--- config.mk ---
export PLATFORM = asap7
export DESIGN_NAME = timer_cnt_cmp
export DESIGN_NICKNAME = d
export VERILOG_FILES = /design/src/rtl/timer_pkg.sv /design/src/rtl/timer_int_ctrl.sv /design/src/rtl/timer_cnt_cmp.sv
export SDC_FILE = /design/constraint.sdc
export NUM_CORES = 1
export LEC_CHECK = 0
export ABC_AREA = 1
export BUFFER_PORTS_ARGS = -buffer_cell BUFx2_ASAP7_75t_R
export CAP_MARGIN = 20
export CORE_ASPECT_RATIO = 0.5
export CORE_MARGIN = 1.5
export CORE_UTILIZATION = 55
export CORNER = TC
export DETAILED_ROUTE_END_ITERATION = 10
export GPL_TIMING_DRIVEN = 1
export PLACE_DENSITY = 0.79
export SETUP_SLACK_MARGIN = 10.0
export SYNTH_ARGS = -nofsm -noshare
export SYNTH_HDL_FRONTEND = slang
export SYNTH_SLANG_ARGS = --single-unit
--- constraint.sdc ---
# times in ps, capacitances in fF
create_clock -name sys_clk -period 630 [get_ports sys_clk]
set_input_delay 0 -clock sys_clk [delete_from_list [all_inputs] [get_ports sys_clk]]
set_output_delay 0 -clock sys_clk [all_outputs]
set_load 0.5 [all_outputs]
--- src/rtl/timer_pkg.sv ---
// Shared constants for the timer counter/compare core: write-select encodings,
// counter width, compare reset value and the byte-merge helper.
package timer_pkg;

  localparam int          CNT_WIDTH   = 64;
  localparam int          HALF_WIDTH  = 32;
  localparam logic [63:0] CMP_RST_VAL = 64'hFFFF_FFFF_FFFF_FFFF;

  localparam logic [2:0] SEL_CNT_LO = 3'd0;
  localparam logic [2:0] SEL_CNT_HI = 3'd1;
  localparam logic [2:0] SEL_CMP_LO = 3'd2;
  localparam logic [2:0] SEL_CMP_HI = 3'd3;
  localparam logic [2:0] SEL_INT_ST = 3'd4;
  localparam logic [2:0] SEL_INT_EN = 3'd5;

  typedef struct packed {
    logic        en;
    logic [2:0]  sel;
    logic [31:0] data;
    logic [3:0]  strb;
  } wr_req_t;

  function automatic logic [31:0] byte_merge(input logic [31:0] old_v,
                                             input logic [31:0] new_v,
                                             input logic [3:0]  strb);
    logic [31:0] res;
    for (int b = 0; b < 4; b++)
      res[b*8 +: 8] = strb[b] ? new_v[b*8 +: 8] : old_v[b*8 +: 8];
    return res;
  endfunction

endpackage

--- src/rtl/timer_int_ctrl.sv ---
// Interrupt status/enable for the timer: level-set on match, W1C clear, set wins.
// TIMER_CMP_AUTO_CLR_EN adds the auto_clr control bit.
module timer_int_ctrl (
  input  logic sys_clk,
  input  logic sys_rst_n,
  input  logic match,
  input  logic st_clr,
  input  logic en_wr,
  input  logic en_d,
`ifdef TIMER_CMP_AUTO_CLR_EN
  input  logic ac_d,
  output logic auto_clr,
`endif
  output logic int_st,
  output logic int_en,
  output logic tim_int
);

  always_ff @(posedge sys_clk) begin
    if (!sys_rst_n) begin
      int_st <= 1'b0;
      int_en <= 1'b0;
    end else begin
      if (match)       int_st <= 1'b1;
      else if (st_clr) int_st <= 1'b0;
      if (en_wr)       int_en <= en_d;
    end
  end

`ifdef TIMER_CMP_AUTO_CLR_EN
  always_ff @(posedge sys_clk) begin
    if (!sys_rst_n)  auto_clr <= 1'b0;
    else if (en_wr)  auto_clr <= ac_d;
  end
`endif

  assign tim_int = int_st & int_en;

endmodule

--- src/rtl/timer_cnt_cmp.sv ---
// Timer 64-bit counter and compare datapath with byte-masked half writes.
// Optional periodic mode (auto-clear on match) under TIMER_CMP_AUTO_CLR_EN.
module timer_cnt_cmp
  import timer_pkg::*;
#(
  parameter int              CNT_W   = CNT_WIDTH,
  parameter logic [CNT_W-1:0] CMP_RST = CMP_RST_VAL
) (
  input  logic             sys_clk,
  input  logic             sys_rst_n,
  input  logic             timer_en,
  input  logic             cnt_en,
  input  logic             halt_ack,
  input  logic             wr_en,
  input  logic [2:0]       wr_sel,
  input  logic [31:0]      wdata,
  input  logic [3:0]       wstrb,
  output logic [CNT_W-1:0] cnt,
  output logic [CNT_W-1:0] cmp,
  output logic             int_st,
  output logic             int_en,
  output logic             tim_int
`ifdef TIMER_CMP_AUTO_CLR_EN
  ,output logic            auto_clr
`endif
);

  localparam int HW = CNT_W / 2;

  wr_req_t                 wr_req;
  logic [1:0][HW-1:0]      cnt_q, cnt_nxt, cmp_q;
  logic                    timer_en_d;
  logic                    match;
  logic                    ac;

  assign wr_req = '{en: wr_en, sel: wr_sel, data: wdata, strb: wstrb};

  assign match = (cnt_q == cmp_q);
  assign cnt   = cnt_q;
  assign cmp   = cmp_q;

  // Write beats disable-clear beats halt beats tick; the untouched half holds.
  always_comb begin
    cnt_nxt = cnt_q;
    if (wr_req.en && wr_req.sel == SEL_CNT_LO)
      cnt_nxt[0] = byte_merge(cnt_q[0], wr_req.data, wr_req.strb);
    else if (wr_req.en && wr_req.sel == SEL_CNT_HI)
      cnt_nxt[1] = byte_merge(cnt_q[1], wr_req.data, wr_req.strb);
    else if (timer_en_d && !timer_en)
      cnt_nxt = '0;
    else if (halt_ack)
      cnt_nxt = cnt_q;
    else if (cnt_en && timer_en)
      cnt_nxt = (ac && match) ? '0 : cnt_q + 1'b1;
  end

  always_ff @(posedge sys_clk) begin
    if (!sys_rst_n) begin
      cnt_q      <= '0;
      timer_en_d <= 1'b0;
    end else begin
      cnt_q      <= cnt_nxt;
      timer_en_d <= timer_en;
    end
  end

  for (genvar h = 0; h < 2; h++) begin : g_cmp
    localparam logic [2:0] SEL = (h == 0) ? SEL_CMP_LO : SEL_CMP_HI;
    always_ff @(posedge sys_clk) begin
      if (!sys_rst_n)
        cmp_q[h] <= CMP_RST[h*HW +: HW];
      else if (wr_req.en && wr_req.sel == SEL)
        cmp_q[h] <= byte_merge(cmp_q[h], wr_req.data, wr_req.strb);
    end
  end

  timer_int_ctrl u_int_ctrl (
    .sys_clk   (sys_clk),
    .sys_rst_n (sys_rst_n),
    .match     (match),
    .st_clr    (wr_req.en && wr_req.sel == SEL_INT_ST && wr_req.strb[0] && wr_req.data[0]),
    .en_wr     (wr_req.en && wr_req.sel == SEL_INT_EN && wr_req.strb[0]),
    .en_d      (wr_req.data[0]),
`ifdef TIMER_CMP_AUTO_CLR_EN
    .ac_d      (wr_req.data[1]),
    .auto_clr  (auto_clr),
`endif
    .int_st    (int_st),
    .int_en    (int_en),
    .tim_int   (tim_int)
  );

`ifdef TIMER_CMP_AUTO_CLR_EN
  assign ac = auto_clr;
`else
  assign ac = 1'b0;
`endif

endmodule

Word-level counts from Yosys, hierarchy flattened
Cells that the tools add are included.
- $add $sub $neg: 1
- eq/ne operators: 17
- multiplexer cells: 12
- bitwise operators: 2
- reduce and logical (&&, ||, !) cells: 32
- operators with widths (operator ; number):
    $mux 64 ; 3
    $mux 32 ; 3
    $add 64x1->64 const B ; 1
    $eq 64x64->1 ; 1
    $mux 8 ; 4
    $reduce_and 4->1 ; 8
    $ne 2x2->1 const B ; 9
    $reduce_and 2->1 ; 8
    $logic_and 1x1->1 ; 11
    $eq 3x2->1 const B ; 2
    $eq 3x3->1 const B ; 2
    $ne 3x1->1 const B ; 2
    $reduce_bool 3->1 ; 2
    $eq 3x1->1 const B ; 1
    $logic_not 3->1 ; 1
    $mux 1 ; 2
    $reduce_bool 2->1 ; 1
    $and 1x1->1 ; 1
    $logic_not 1->1 ; 1
    $not 1->1 ; 1
- register bits after elaboration: 131
- bits of input ports: 45
- output and inout port bits: 131
- logic and storage cells: 83

Longest topological paths before layout
Gate-level depths: netlist of the first run.
- depth in word-level cells: 6
- mapped depth: 10

Modules after synthesis
From an unflattened synthesis of the first run, not the netlist that was laid out.
- cells, all modules: 1313
- area total of the unflattened synthesis: 146.179 µm²
- by module, submodules not included (module ; times used ; cells each ; area each (µm²) ; seq. area each (µm²)):
    timer_cnt_cmp ; 1 ; 1299 ; 144.663 ; 37.616
    timer_int_ctrl ; 1 ; 14 ; 1.516 ; 0.583

Least setup slack after synthesis of the first run
OpenSTA, ideal clock, no wires.
- kind: flip-flop to flip-flop
- start: reg cnt_q, in the netlist cnt[3]
- end: reg cnt_q, in the netlist cnt[29]
- setup time: 20.6 ps
- data arrival time: 267.3 ps
- required time: 609.4 ps
- setup slack: 342.1 ps
- stages on the path, launching flop included: 9
- path buffers: 0
- cell sequence: DFFHQNx1 NOR2x1 NAND2x2 NOR2x1 NAND2x1 NOR2x1 XOR2x2 NAND2x1 AOI21x1
- cells in the longest elaborated chain, start to end: 6
- RTL lines (item ; line ; RTL):
    start, declared ; timer_cnt_cmp.sv:31 ; logic [1:0][HW-1:0] cnt_q, cnt_nxt, cmp_q;
    start signal, assigned ; timer_cnt_cmp.sv:62 ; cnt_q <= cnt_nxt;
    $add 64x1->64 ; timer_cnt_cmp.sv:54 ; cnt_nxt = (ac && match) ? '0 : cnt_q + 1'b1;
    $mux 64 ; timer_cnt_cmp.sv:53 ; else if (cnt_en && timer_en)
    $mux 64 ; timer_cnt_cmp.sv:51 ; else if (halt_ack)
    $mux 64 ; timer_cnt_cmp.sv:49 ; else if (timer_en_d && !timer_en)
    $mux 32 ; timer_cnt_cmp.sv:47 ; else if (wr_req.en && wr_req.sel == SEL_CNT_HI)
    $mux 32 ; timer_cnt_cmp.sv:45 ; if (wr_req.en && wr_req.sel == SEL_CNT_LO)
No other way between the ends. The select of a mux whose other input is x is not followed.
A chain may end at the register's enable or synchronous reset.

Final worst setup path of the first run
- start: reg timer_en_d
- end: reg cnt_q, in the netlist cnt[27]
- cells in the longest elaborated chain, start to end: 4
- RTL lines (item ; line ; RTL):
    start, declared ; timer_cnt_cmp.sv:32 ; logic timer_en_d;
    start signal, assigned ; timer_cnt_cmp.sv:63 ; timer_en_d <= timer_en;
    $logic_and 1x1->1 * ; timer_cnt_cmp.sv:49 ;
    $mux 64 ; timer_cnt_cmp.sv:49 ;
    $mux 32 ; timer_cnt_cmp.sv:47 ;
    $mux 32 ; timer_cnt_cmp.sv:45 ;
Mark *: on every way between the ends. The rest lies on a longest branch, timed or not. The select of a mux whose other input is x is not followed.

==> summary.md, run 1 <==
| Metric | Value |
|---|---|
| Achievable Freq | `2.70 GHz` |
| Area Growth Syn to Fin | `18.1%` |
| 1st-pass router iterations | `4` |
| Clock share of power | `0.434` |
| Top_reg_cell synth | `DFFHQNx1` |
| Hold WS | `2.27 ps` |
| Vias per cell | `7.26` |
| CTS tree | `done` |
| Post-synth ARST share | `0` |
| Logic gate share of total power | `0.199` |
| Largest net degree at the start of global routing | `98` |
| Horiz. Die Dim | `26.1 µm` |
| Synthesized area | `147 µm²` |
| WL M3 | `1.90 mm` |
| GRT Overall Usage | `0.129` |
| Post-layout net count | `1,632` |
| Die footprint | `380 µm²` |
| Final WL | `4.09 mm` |
| Grt peak-use layer | `M2` |
| Vias in the first global route | `11,127` |
| Fin cells | `1,684` |
| Later-pin clock latency in the skew report | `79 ps` |
| Area after DPL | `159 µm²` |
| CP Capture Type | `flip-flop` |
| Drt drc | `0` |
| # Max-Cap Violations | `0` |
| # placed instances | `1,548` |
| Number of cell rows | `42` |
| Worst slew pin tran | `280 ps` |
| First-pass GRT wire length | `6.10 mm` |
| Final setup viols | `0` |
| Setup Skew | `6.15 ps` |
| Synth top cells by count | `NOR2x1, INVx1, NAND2x1` |
| Post-route cell area | `174 µm²` |
| Synthesized instance count | `1,336` |
| Switching part of the total | `0.280` |
| Final ANT Viol Nets | `0` |
| CP required | `703 ps` |
| Worst vdd ir | `2160 µV` |
| Synth area leaders | `DFFHQNx1, NOR2x1, NAND2x1` |
| Critical path arrival | `444 ps` |
| Status | `completed` |
| Syn nets | `1,381` |
| Distinct cells, synth | `29` |
| Share of cells above drive strength 1 | `0.353` |
| M2 GRT Util | `0.291` |
| Resize count post-CTS | `0` |
| # IOs | `176` |
| Tcrit/Tclk final | `0.589` |
| Yosys top cell by area | `DFFHQNx1` |
| Post-layout min period | `371 ps` |
| Grt ovf | `0` |
| Reg power frac | `0.367` |
| CP Max Fanout | `25` |
| M2 wire length | `1.47 mm` |
| YS warnings | `1` |
| Max Transition Viols Final | `0` |
| Longest Clk Path Bufs | `2` |
| Initial DRC count | `248` |
| Net Switching | `223 µW` |
| M4 wire len | `531 µm` |
| FF+latch count, synth | `131` |
| Core Area | `262 µm²` |
| Min-Delay Path Class | `in2reg` |
| WS Path Type | `reg2reg` |
| Worst setup SP type | `flip-flop` |
| Sink Count | `131` |
| Internal | `574 µW` |
| DP Worst Slack | `266 ps` |
| N_diodes | `0` |
| P per Cell Area | `4590 nW/µm²` |
| Relative slew slack | `0.126` |
| Syn_area_per_cell | `0.110 µm²` |
| Inserted Clock Buffers | `17` |
| CTS clk-pin slew, worst paths | `12 ps` |
| Sequential-to-total area share from yosys stat | `0.260` |
| M3 Usage GRT | `0.253` |
| Final hold violations | `0` |
| Post-DP HPWL | `3.21 mm` |
| Top-area cell type share of the netlist area | `0.260` |
| H-tree depth | `4` |
| Routability congestion estimate | `0.659` |
| Setup_tns | `0 ps` |
| Pwr Total | `797 µW` |
| M4 Use GR | `0.0439` |
| RSZ-0062 raised after global routing | `no` |
| Port bufs | `175` |
| Core Util, Final | `0.663` |
| Die H | `14.6 µm` |
| Worst setup margin | `259 ps` |
| WL/cell | `2.43 µm` |
| Count leader, synth | `NOR2x1` |
| Via count | `12,228` |
| Lkg Pwr | `158 nW` |
| Clock root buffer | `BUFx8` |
| Initial Util | `0.561` |
power groups by stage:
stage | Sequential (mW) | Combinational [mW] | Clock (mW)
CTS | 0.291 | 0.158 | 0.346
detailed placement | 0.298 | 0.145 | 0
finish | 0.292 | 0.159 | 0.346
global placement | 0.297 | 0.144 | 0
floorplan | 0.288 | 0.119 | 0
global route | 0.293 | 0.166 | 0.355
metal layers:
metal  vias up  share of wire
M1        4641              -
M4         208           0.13
M2        6416           0.36
M7           -              0
M3         955           0.46
M5           8          0.042
M6           0         0.0044
kinds of logic after synthesis:
logic type,after synthesis,synth area share
simple gates,620,0.382
compound gates,260,0.191
buf+inv,250,0.0859
flops,131,0.260
xor+xnor,75,0.0818
cell type report:
cell class / instances / area [µm²]
Inverter: 201 / 8.94
Sequential cell: 131 / 38.2
Fill cell: 1353 / 88.4
Clock inverter: 6 / 0.437
Timing Repair Buffer: 281 / 20.6
Tap cell: 84 / 2.45
Multi-Input combinational cell: 955 / 96.2
Clock buffer: 26 / 6.81
cell usage in the layout (no fill, tap or decap), types with 2 or more instances in the layout:
| master | netlist | routed |
|---|---|---|
| XOR2x2 | 65 | 65 |
| XNOR2x2 | 10 | 10 |
| BUFx4f | 0 | 2 |
| AND3x1 | 6 | 6 |
| AO21x1 | 56 | 56 |
| AOI21x1 | 86 | 86 |
| AOI22x1 | 4 | 4 |
| BUFx10 | 0 | 3 |
| INVx1 | 194 | 193 |
| AND4x1 | 2 | 2 |
| NOR2x1 | 255 | 255 |
| OA21x2 | 57 | 57 |
| NAND2x1 | 163 | 163 |
| NAND2x2 | 6 | 6 |
| INVx3 | 2 | 8 |
| OAI21x1 | 49 | 49 |
| OAI22x1 | 2 | 2 |
| NAND3x1 | 9 | 9 |
| DFFHQNx1 | 131 | 131 |
| AND2x2 | 88 | 88 |
| BUFx16f | 0 | 16 |
| OR3x1 | 76 | 76 |
| BUFx2 | 43 | 282 |
| NOR2x2 | 14 | 14 |
| AO32x1 | 3 | 3 |
| INVx2 | 5 | 6 |
what timing repair did:
action,4_1_cts,5_1_grt
hold endpoints to repair,131,0
hold buffers,104,0
setup buffers,0,0
path summary, 6_finish.rpt:
kind,slack [ps],cells past startpoint,endpoint,start
worst max-delay path,259,8,cnt[27],timer_en_d
worst min-delay path,2,4,cnt[63],sys_rst_n
worst max register to register,259,8,cnt[27],timer_en_d
worst min register to register,85,2,cnt[14],cnt[14]
critical path, stage by stage (launching register included):
cell and delay [ps]:
DFFHQNx1 51, NOR2x1 29, NOR2x2 59, AOI21x1 64, OAI21x1 52, INVx2 41
OA21x2 30, AOI21x1 11, BUFx2 19
flip-flops by register name (all words and copies together) (netlist names):
register / cells
u_int_ctrl.int_st: 1
u_int_ctrl.int_en: 1
cnt: 64
cmp: 64
timer_en_d: 1
No activity file was read; power rests on OpenSTA's default activity.
==> inputs of run 2 (changes only) <==
- CORE_UTILIZATION: 55 -> 53
- clock period: 630 -> 300 ps (I/O delays scaled with it)
==> run 2 against run 1 <==
Sequential power rose by 100%. Fmax rose by 28%. Clock power rose by 130%. Clock skew rose by 1.2 ps. Critical endpoint is now cnt[62]. Via count rose by 5.2%. Wire length rose by 5.0%.
==> summary.md, run 2 (synthesis results as in run 1) <==
| Metric | Value |
|---|---|
| Status | `completed` |
| CP required | `363 ps` |
| First-pass GRT wire length | `6.38 mm` |
| Grt ovf | `0` |
| DP Worst Slack | `8.55 ps` |
| Post-layout net count | `1,709` |
| CP Max Fanout | `4` |
| Reg2reg start | `cnt[35]` |
| H-tree depth | `4` |
| CTS clk-pin slew, worst paths | `12 ps` |
| Filler instances | `1,359` |
| Crit path max-delay cell type | `DFFHQNx1` |
| Lkg Pwr | `173 nW` |
| WS Path Type | `reg2reg` |
| Final ANT Viol Nets | `0` |
| Final WL | `4.29 mm` |
| Setup Skew | `7.34 ps` |
| Achievable Freq | `3.45 GHz` |
| CP top delay family | `simple AND/OR/NAND/NOR gates` |
| Vias per cell | `7.29` |
| Later-pin clock latency in the skew report | `81 ps` |
| WL/cell | `2.43 µm` |
| Post-DP HPWL | `3.37 mm` |
| M2 wire length | `1.48 mm` |
| Horiz. Die Dim | `26.6 µm` |
| Die footprint | `393 µm²` |
| P per Cell Area | `9670 nW/µm²` |
| GRT Overall Usage | `0.132` |
| Longest Clk Path Bufs | `2` |
| Routability congestion estimate | `0.654` |
| # placed instances | `1,620` |
| Relative slew slack | `0.642` |
| Largest net degree at the start of global routing | `50` |
| Via count | `12,861` |
| Area Growth Syn to Fin | `23.6%` |
| Final hold violations | `0` |
| Vias in the first global route | `11,612` |
| Largest stage delay, worst path | `70 ps` |
| Most frequent cells in the layout | `BUFx2, NOR2x1, INVx1` |
| WL M3 | `1.98 mm` |
| Worst vdd ir | `5250 µV` |
| Share of cells above drive strength 1 | `0.386` |
| Fin cells | `1,763` |
| Min-Delay Path Class | `in2reg` |
| Setup_tns | `0 ps` |
| Crit. Startpoint | `cnt[35]` |
| Port bufs | `175` |
| Pwr Total | `1.76 mW` |
| Worst slew pin tran | `114 ps` |
| Inserted Clock Buffers | `17` |
| CTS tree | `done` |
| Number of cell rows | `43` |
| Worst Min Path Start | `wdata[29]` |
| Core Util, Final | `0.665` |
| Final setup viols | `0` |
| Critical path arrival | `353 ps` |
| Die H | `14.8 µm` |
| # Max-Cap Violations | `0` |
| Reg-to-reg slack, setup | `10 ps` |
| Worst setup margin | `9.74 ps` |
| Crit-path cells | `NOR2x1 -> NAND2x1 -> NOR2x1 -> NAND2x1 -> NOR2x1 -> NAND2x1 -> AND2x2 -> NAND2x1 -> AOI21x1` |
| N_diodes | `0` |
| Post-layout min period | `290 ps` |
| Worst setup SP type | `flip-flop` |
| Initial DRC count | `162` |
| Commonest non-fill, non-tap cell in the layout | `BUFx2` |
| Buffers plus inverters on the worst setup path | `0` |
| Core Area | `273 µm²` |
| Initial Util | `0.538` |
| 1st-pass router iterations | `4` |
| Drt drc | `0` |
| RSZ-0062 raised after global routing | `yes` |
| M4 wire len | `639 µm` |
| CP Capture Type | `flip-flop` |
| Tcrit/Tclk final | `0.968` |
| Most frequent CP cell | `NAND2x1` |
| Max Transition Viols Final | `0` |
| Sink Count | `131` |
| Clock root buffer | `BUFx8` |
| # IOs | `176` |
[run 2: metrics by stage]
stage / hold slack, ps / cell area [µm²]
6_report: 0.447 / 182
5_1_grt: 0.200 / 182
4_1_cts: 0.0842 / 181
3_5_place_dp: 30.8 / 165
3_3_place_gp: 30.4 / 165
2_1_floorplan: 7.06 / 147
[run 2: worst min-delay path, stage by stage]
cell	delay [ps]
BUFx2	13
BUFx2	15
BUFx2	18
AND2x2	19
OR3x1	14
[run 2: cell type report]
class / instances / area (µm²) / area share
clock buffers: 29 / 7.65 / 0.0421
clock inverters: 3 / 0.219 / 0.00120
multi-input cells: 955 / 96.6 / 0.532
repair buffers: 358 / 27.6 / 0.152
inverters: 201 / 8.95 / 0.0493
flip-flops and latches: 131 / 38.2 / 0.210
well taps: 86 / 2.51 / 0.0138
[run 2: worst paths after layout]
path                       end  cells past startpoint
max                    cnt[62]                      9
min                    cmp[29]                      5
max reg2reg            cnt[62]                      9
min reg2reg  u_int_ctrl.int_en                      2
[run 2: per-layer routing]
metal,track usage,vias to the layer above,share of wire
M7,0,-,0
M6,0,0,0
M5,0.0391,2,0.044
M4,0.0474,203,0.15
M3,0.258,1139,0.46
M2,0.297,6722,0.34
M1,-,4795,-
[run 2: what timing repair did]
action,4_1_cts,5_1_grt
resized for setup,0,7
setup endpoints to repair,1,32
pin swaps,0,2
endpoints found under the hold margin,131,0
hold buffers,104,0
setup buffers,1,6
[run 2: where the power goes]
| group | total [mW] | switching (mW) | internal (mW) | leakage (nW) |
|---|---|---|---|---|
| registers | 0.595 | 0.0342 | 0.560 | 28.7 |
| clock network | 0.785 | 0.251 | 0.535 | 12.1 |
| logic | 0.377 | 0.194 | 0.184 | 132 |
==> inputs of run 3 (changes only) <==
- CELL_PAD_IN_SITES_DETAIL_PLACEMENT: not set -> 1
- CELL_PAD_IN_SITES_GLOBAL_PLACEMENT: not set -> 2
- CORE_UTILIZATION: 53 -> 33
- PLACE_DENSITY: 0.79 -> not set
- PLACE_DENSITY_LB_ADDON: not set -> 0.1
==> run 3 against run 2 <==
Power down 1.7%. Sequential share of layout area down 0.62 points. Clock power down 5.5%. Register-to-register slack better by 5 ps. Largest cell class unchanged. Critical endpoint is now cnt[39]. Non-clock buffer count up 54.
==> summary.md, run 3 (synthesis results as in run 1) <==
| Metric | Value |
|---|---|
| Max Transition Viols Final | `0` |
| Initial DRC count | `178` |
| CP Max Fanout | `6` |
| # IOs | `176` |
| Post-DP HPWL | `4.10 mm` |
| Largest net degree at the start of global routing | `40` |
| H-tree depth | `4` |
| Crit-path cells | `NOR2x1 -> NAND2x1 -> NOR2x1 -> NAND2x1 -> NOR2x2 -> BUFx6f -> AO21x1 -> NAND2x1 -> AOI21x1` |
| Relative slew slack | `0.522` |
| Worst setup margin | `14.8 ps` |
| Lkg Pwr | `181 nW` |
| Die footprint | `589 µm²` |
| Reg2Reg Capture Point | `cnt[39]` |
| Routability congestion estimate | `0.585` |
| Final hold violations | `0` |
| Filler instances | `3,045` |
| P per Cell Area | `9220 nW/µm²` |
| Setup Skew | `6.58 ps` |
| Vias in the first global route | `12,153` |
| Final WL | `5.15 mm` |
| Number of cell rows | `54` |
| RSZ-0062 raised after global routing | `yes` |
| Largest stage delay, worst path | `67 ps` |
| # Max-Cap Violations | `0` |
| Worst setup SP type | `flip-flop` |
| First-pass GRT wire length | `7.43 mm` |
| CTS tree | `done` |
| Horiz. Die Dim | `32.9 µm` |
| Core Util, Final | `0.431` |
| Drt drc | `0` |
| Reg2reg path depth | `9` |
| GRT Overall Usage | `0.104` |
| Reg-to-reg slack, setup | `15 ps` |
| Vias per cell | `6.83` |
| Tcrit/Tclk final | `0.951` |
| Buffers plus inverters on the worst setup path | `1` |
| Hold Path Sink | `cnt[50]` |
| 1st-pass router iterations | `5` |
| Crit path max-delay cell type | `DFFHQNx1` |
| WL/cell | `2.76 µm` |
| Most frequent cells in the layout | `BUFx2, NOR2x1, INVx1` |
| CP top delay family | `simple AND/OR/NAND/NOR gates` |
| Status | `completed` |
| Worst vdd ir | `5710 µV` |
| Worst Min Path Start | `wdata[18]` |
| Critical path arrival | `356 ps` |
| DP Worst Slack | `-2.59 ps` |
| Later-pin clock latency in the skew report | `81 ps` |
| CP required | `371 ps` |
| Achievable Freq | `3.51 GHz` |
| Worst slew pin tran | `153 ps` |
| WS Path Type | `reg2reg` |
| Via count | `12,743` |
| Core Area | `435 µm²` |
| Reg2reg start | `cnt[15]` |
| Final setup viols | `0` |
| Hold Crit Depth | `6` |
| Min-Delay Path Class | `in2reg` |
| CTS clk-pin slew, worst paths | `13 ps` |
| Port bufs | `175` |
| Longest Clk Path Bufs | `2` |
| Share of cells above drive strength 1 | `0.411` |
| Initial Util | `0.338` |
| Grt ovf | `0` |
| Post-layout net count | `1,763` |
| N_diodes | `0` |
| Final ANT Viol Nets | `0` |
| Commonest non-fill, non-tap cell in the layout | `BUFx2` |
| Inserted Clock Buffers | `17` |
| Die H | `17.9 µm` |
| Setup_tns | `0 ps` |
| CP Capture Type | `flip-flop` |
| Most frequent CP cell | `NAND2x1` |
| Area Growth Syn to Fin | `27.4%` |
| Sink Count | `131` |
| Post-layout min period | `285 ps` |
| Clock root buffer | `BUFx8` |
run 3: cell type report:
class                           instances  area (µm²)  share of cell area
Multi-Input combinational cell        955        96.9               0.517
Sequential cell                       131        38.2               0.204
Inverter                              201        8.97              0.0478
Clock buffer                           26        6.85              0.0366
Tap cell                              136        3.97              0.0212
Timing Repair Buffer                  412        32.1               0.171
Clock inverter                          6       0.437             0.00233
run 3: per-layer routing:
layer	GRT usage	wire length, µm	vias to the layer above
M7	0	0	-
M2	0.255	2330	7129
M3	0.205	2380	567
M1	-	-	4903
M4	0.0271	301	142
M5	0.0183	131	2
M6	0	0	0
run 3: worst max path at each step:
stage | from | endpoint | slack, ps | cells after the start
after floorplan | cnt[3] | cnt[29] | 12 | 8
after global placement | cnt[6] | cnt[56] | -0.8 | 9
after detailed placement | cnt[6] | cnt[56] | -3 | 9
after CTS | cnt[6] | cnt[52] | 9 | 10
after global routing | cnt[12] | cnt[34] | 6 | 8
final | cnt[15] | cnt[39] | 15 | 9
run 3: worst reg2reg max path, delay by kind of cell, from the launching register on:
kind	cells	stage delay (ps)
buffers and inverters	1	26
and+or+nand+nor	6	144
DFF	1	67
AOI/OAI and AO/OA	2	40
run 3: where the power goes:
part | internal [mW] | switching [mW] | total [mW]
sequential | 0.560 | 0.0374 | 0.598
combinational | 0.190 | 0.198 | 0.388
clock | 0.484 | 0.257 | 0.742
total | 1.24 | 0.492 | 1.73
run 3: stage by stage:
step	instances	area, µm²	hold slack [ps]	power, mW
after global routing	1867	187	1.74	1.77
after floorplan	1336	147	7.06	0.856
final	1867	187	3.48	1.73
after detailed placement	1682	168	31.9	0.964
after CTS	1849	185	0.0398	1.73
after global placement	1682	168	31.9	0.962
run 3: repair_timing:
item,CTS,global route
setup buffers,10,18
resized for setup,6,10
hold buffers,125,0
hold endpoints to repair,131,0
setup endpoints to repair,21,39
pin swaps,2,17
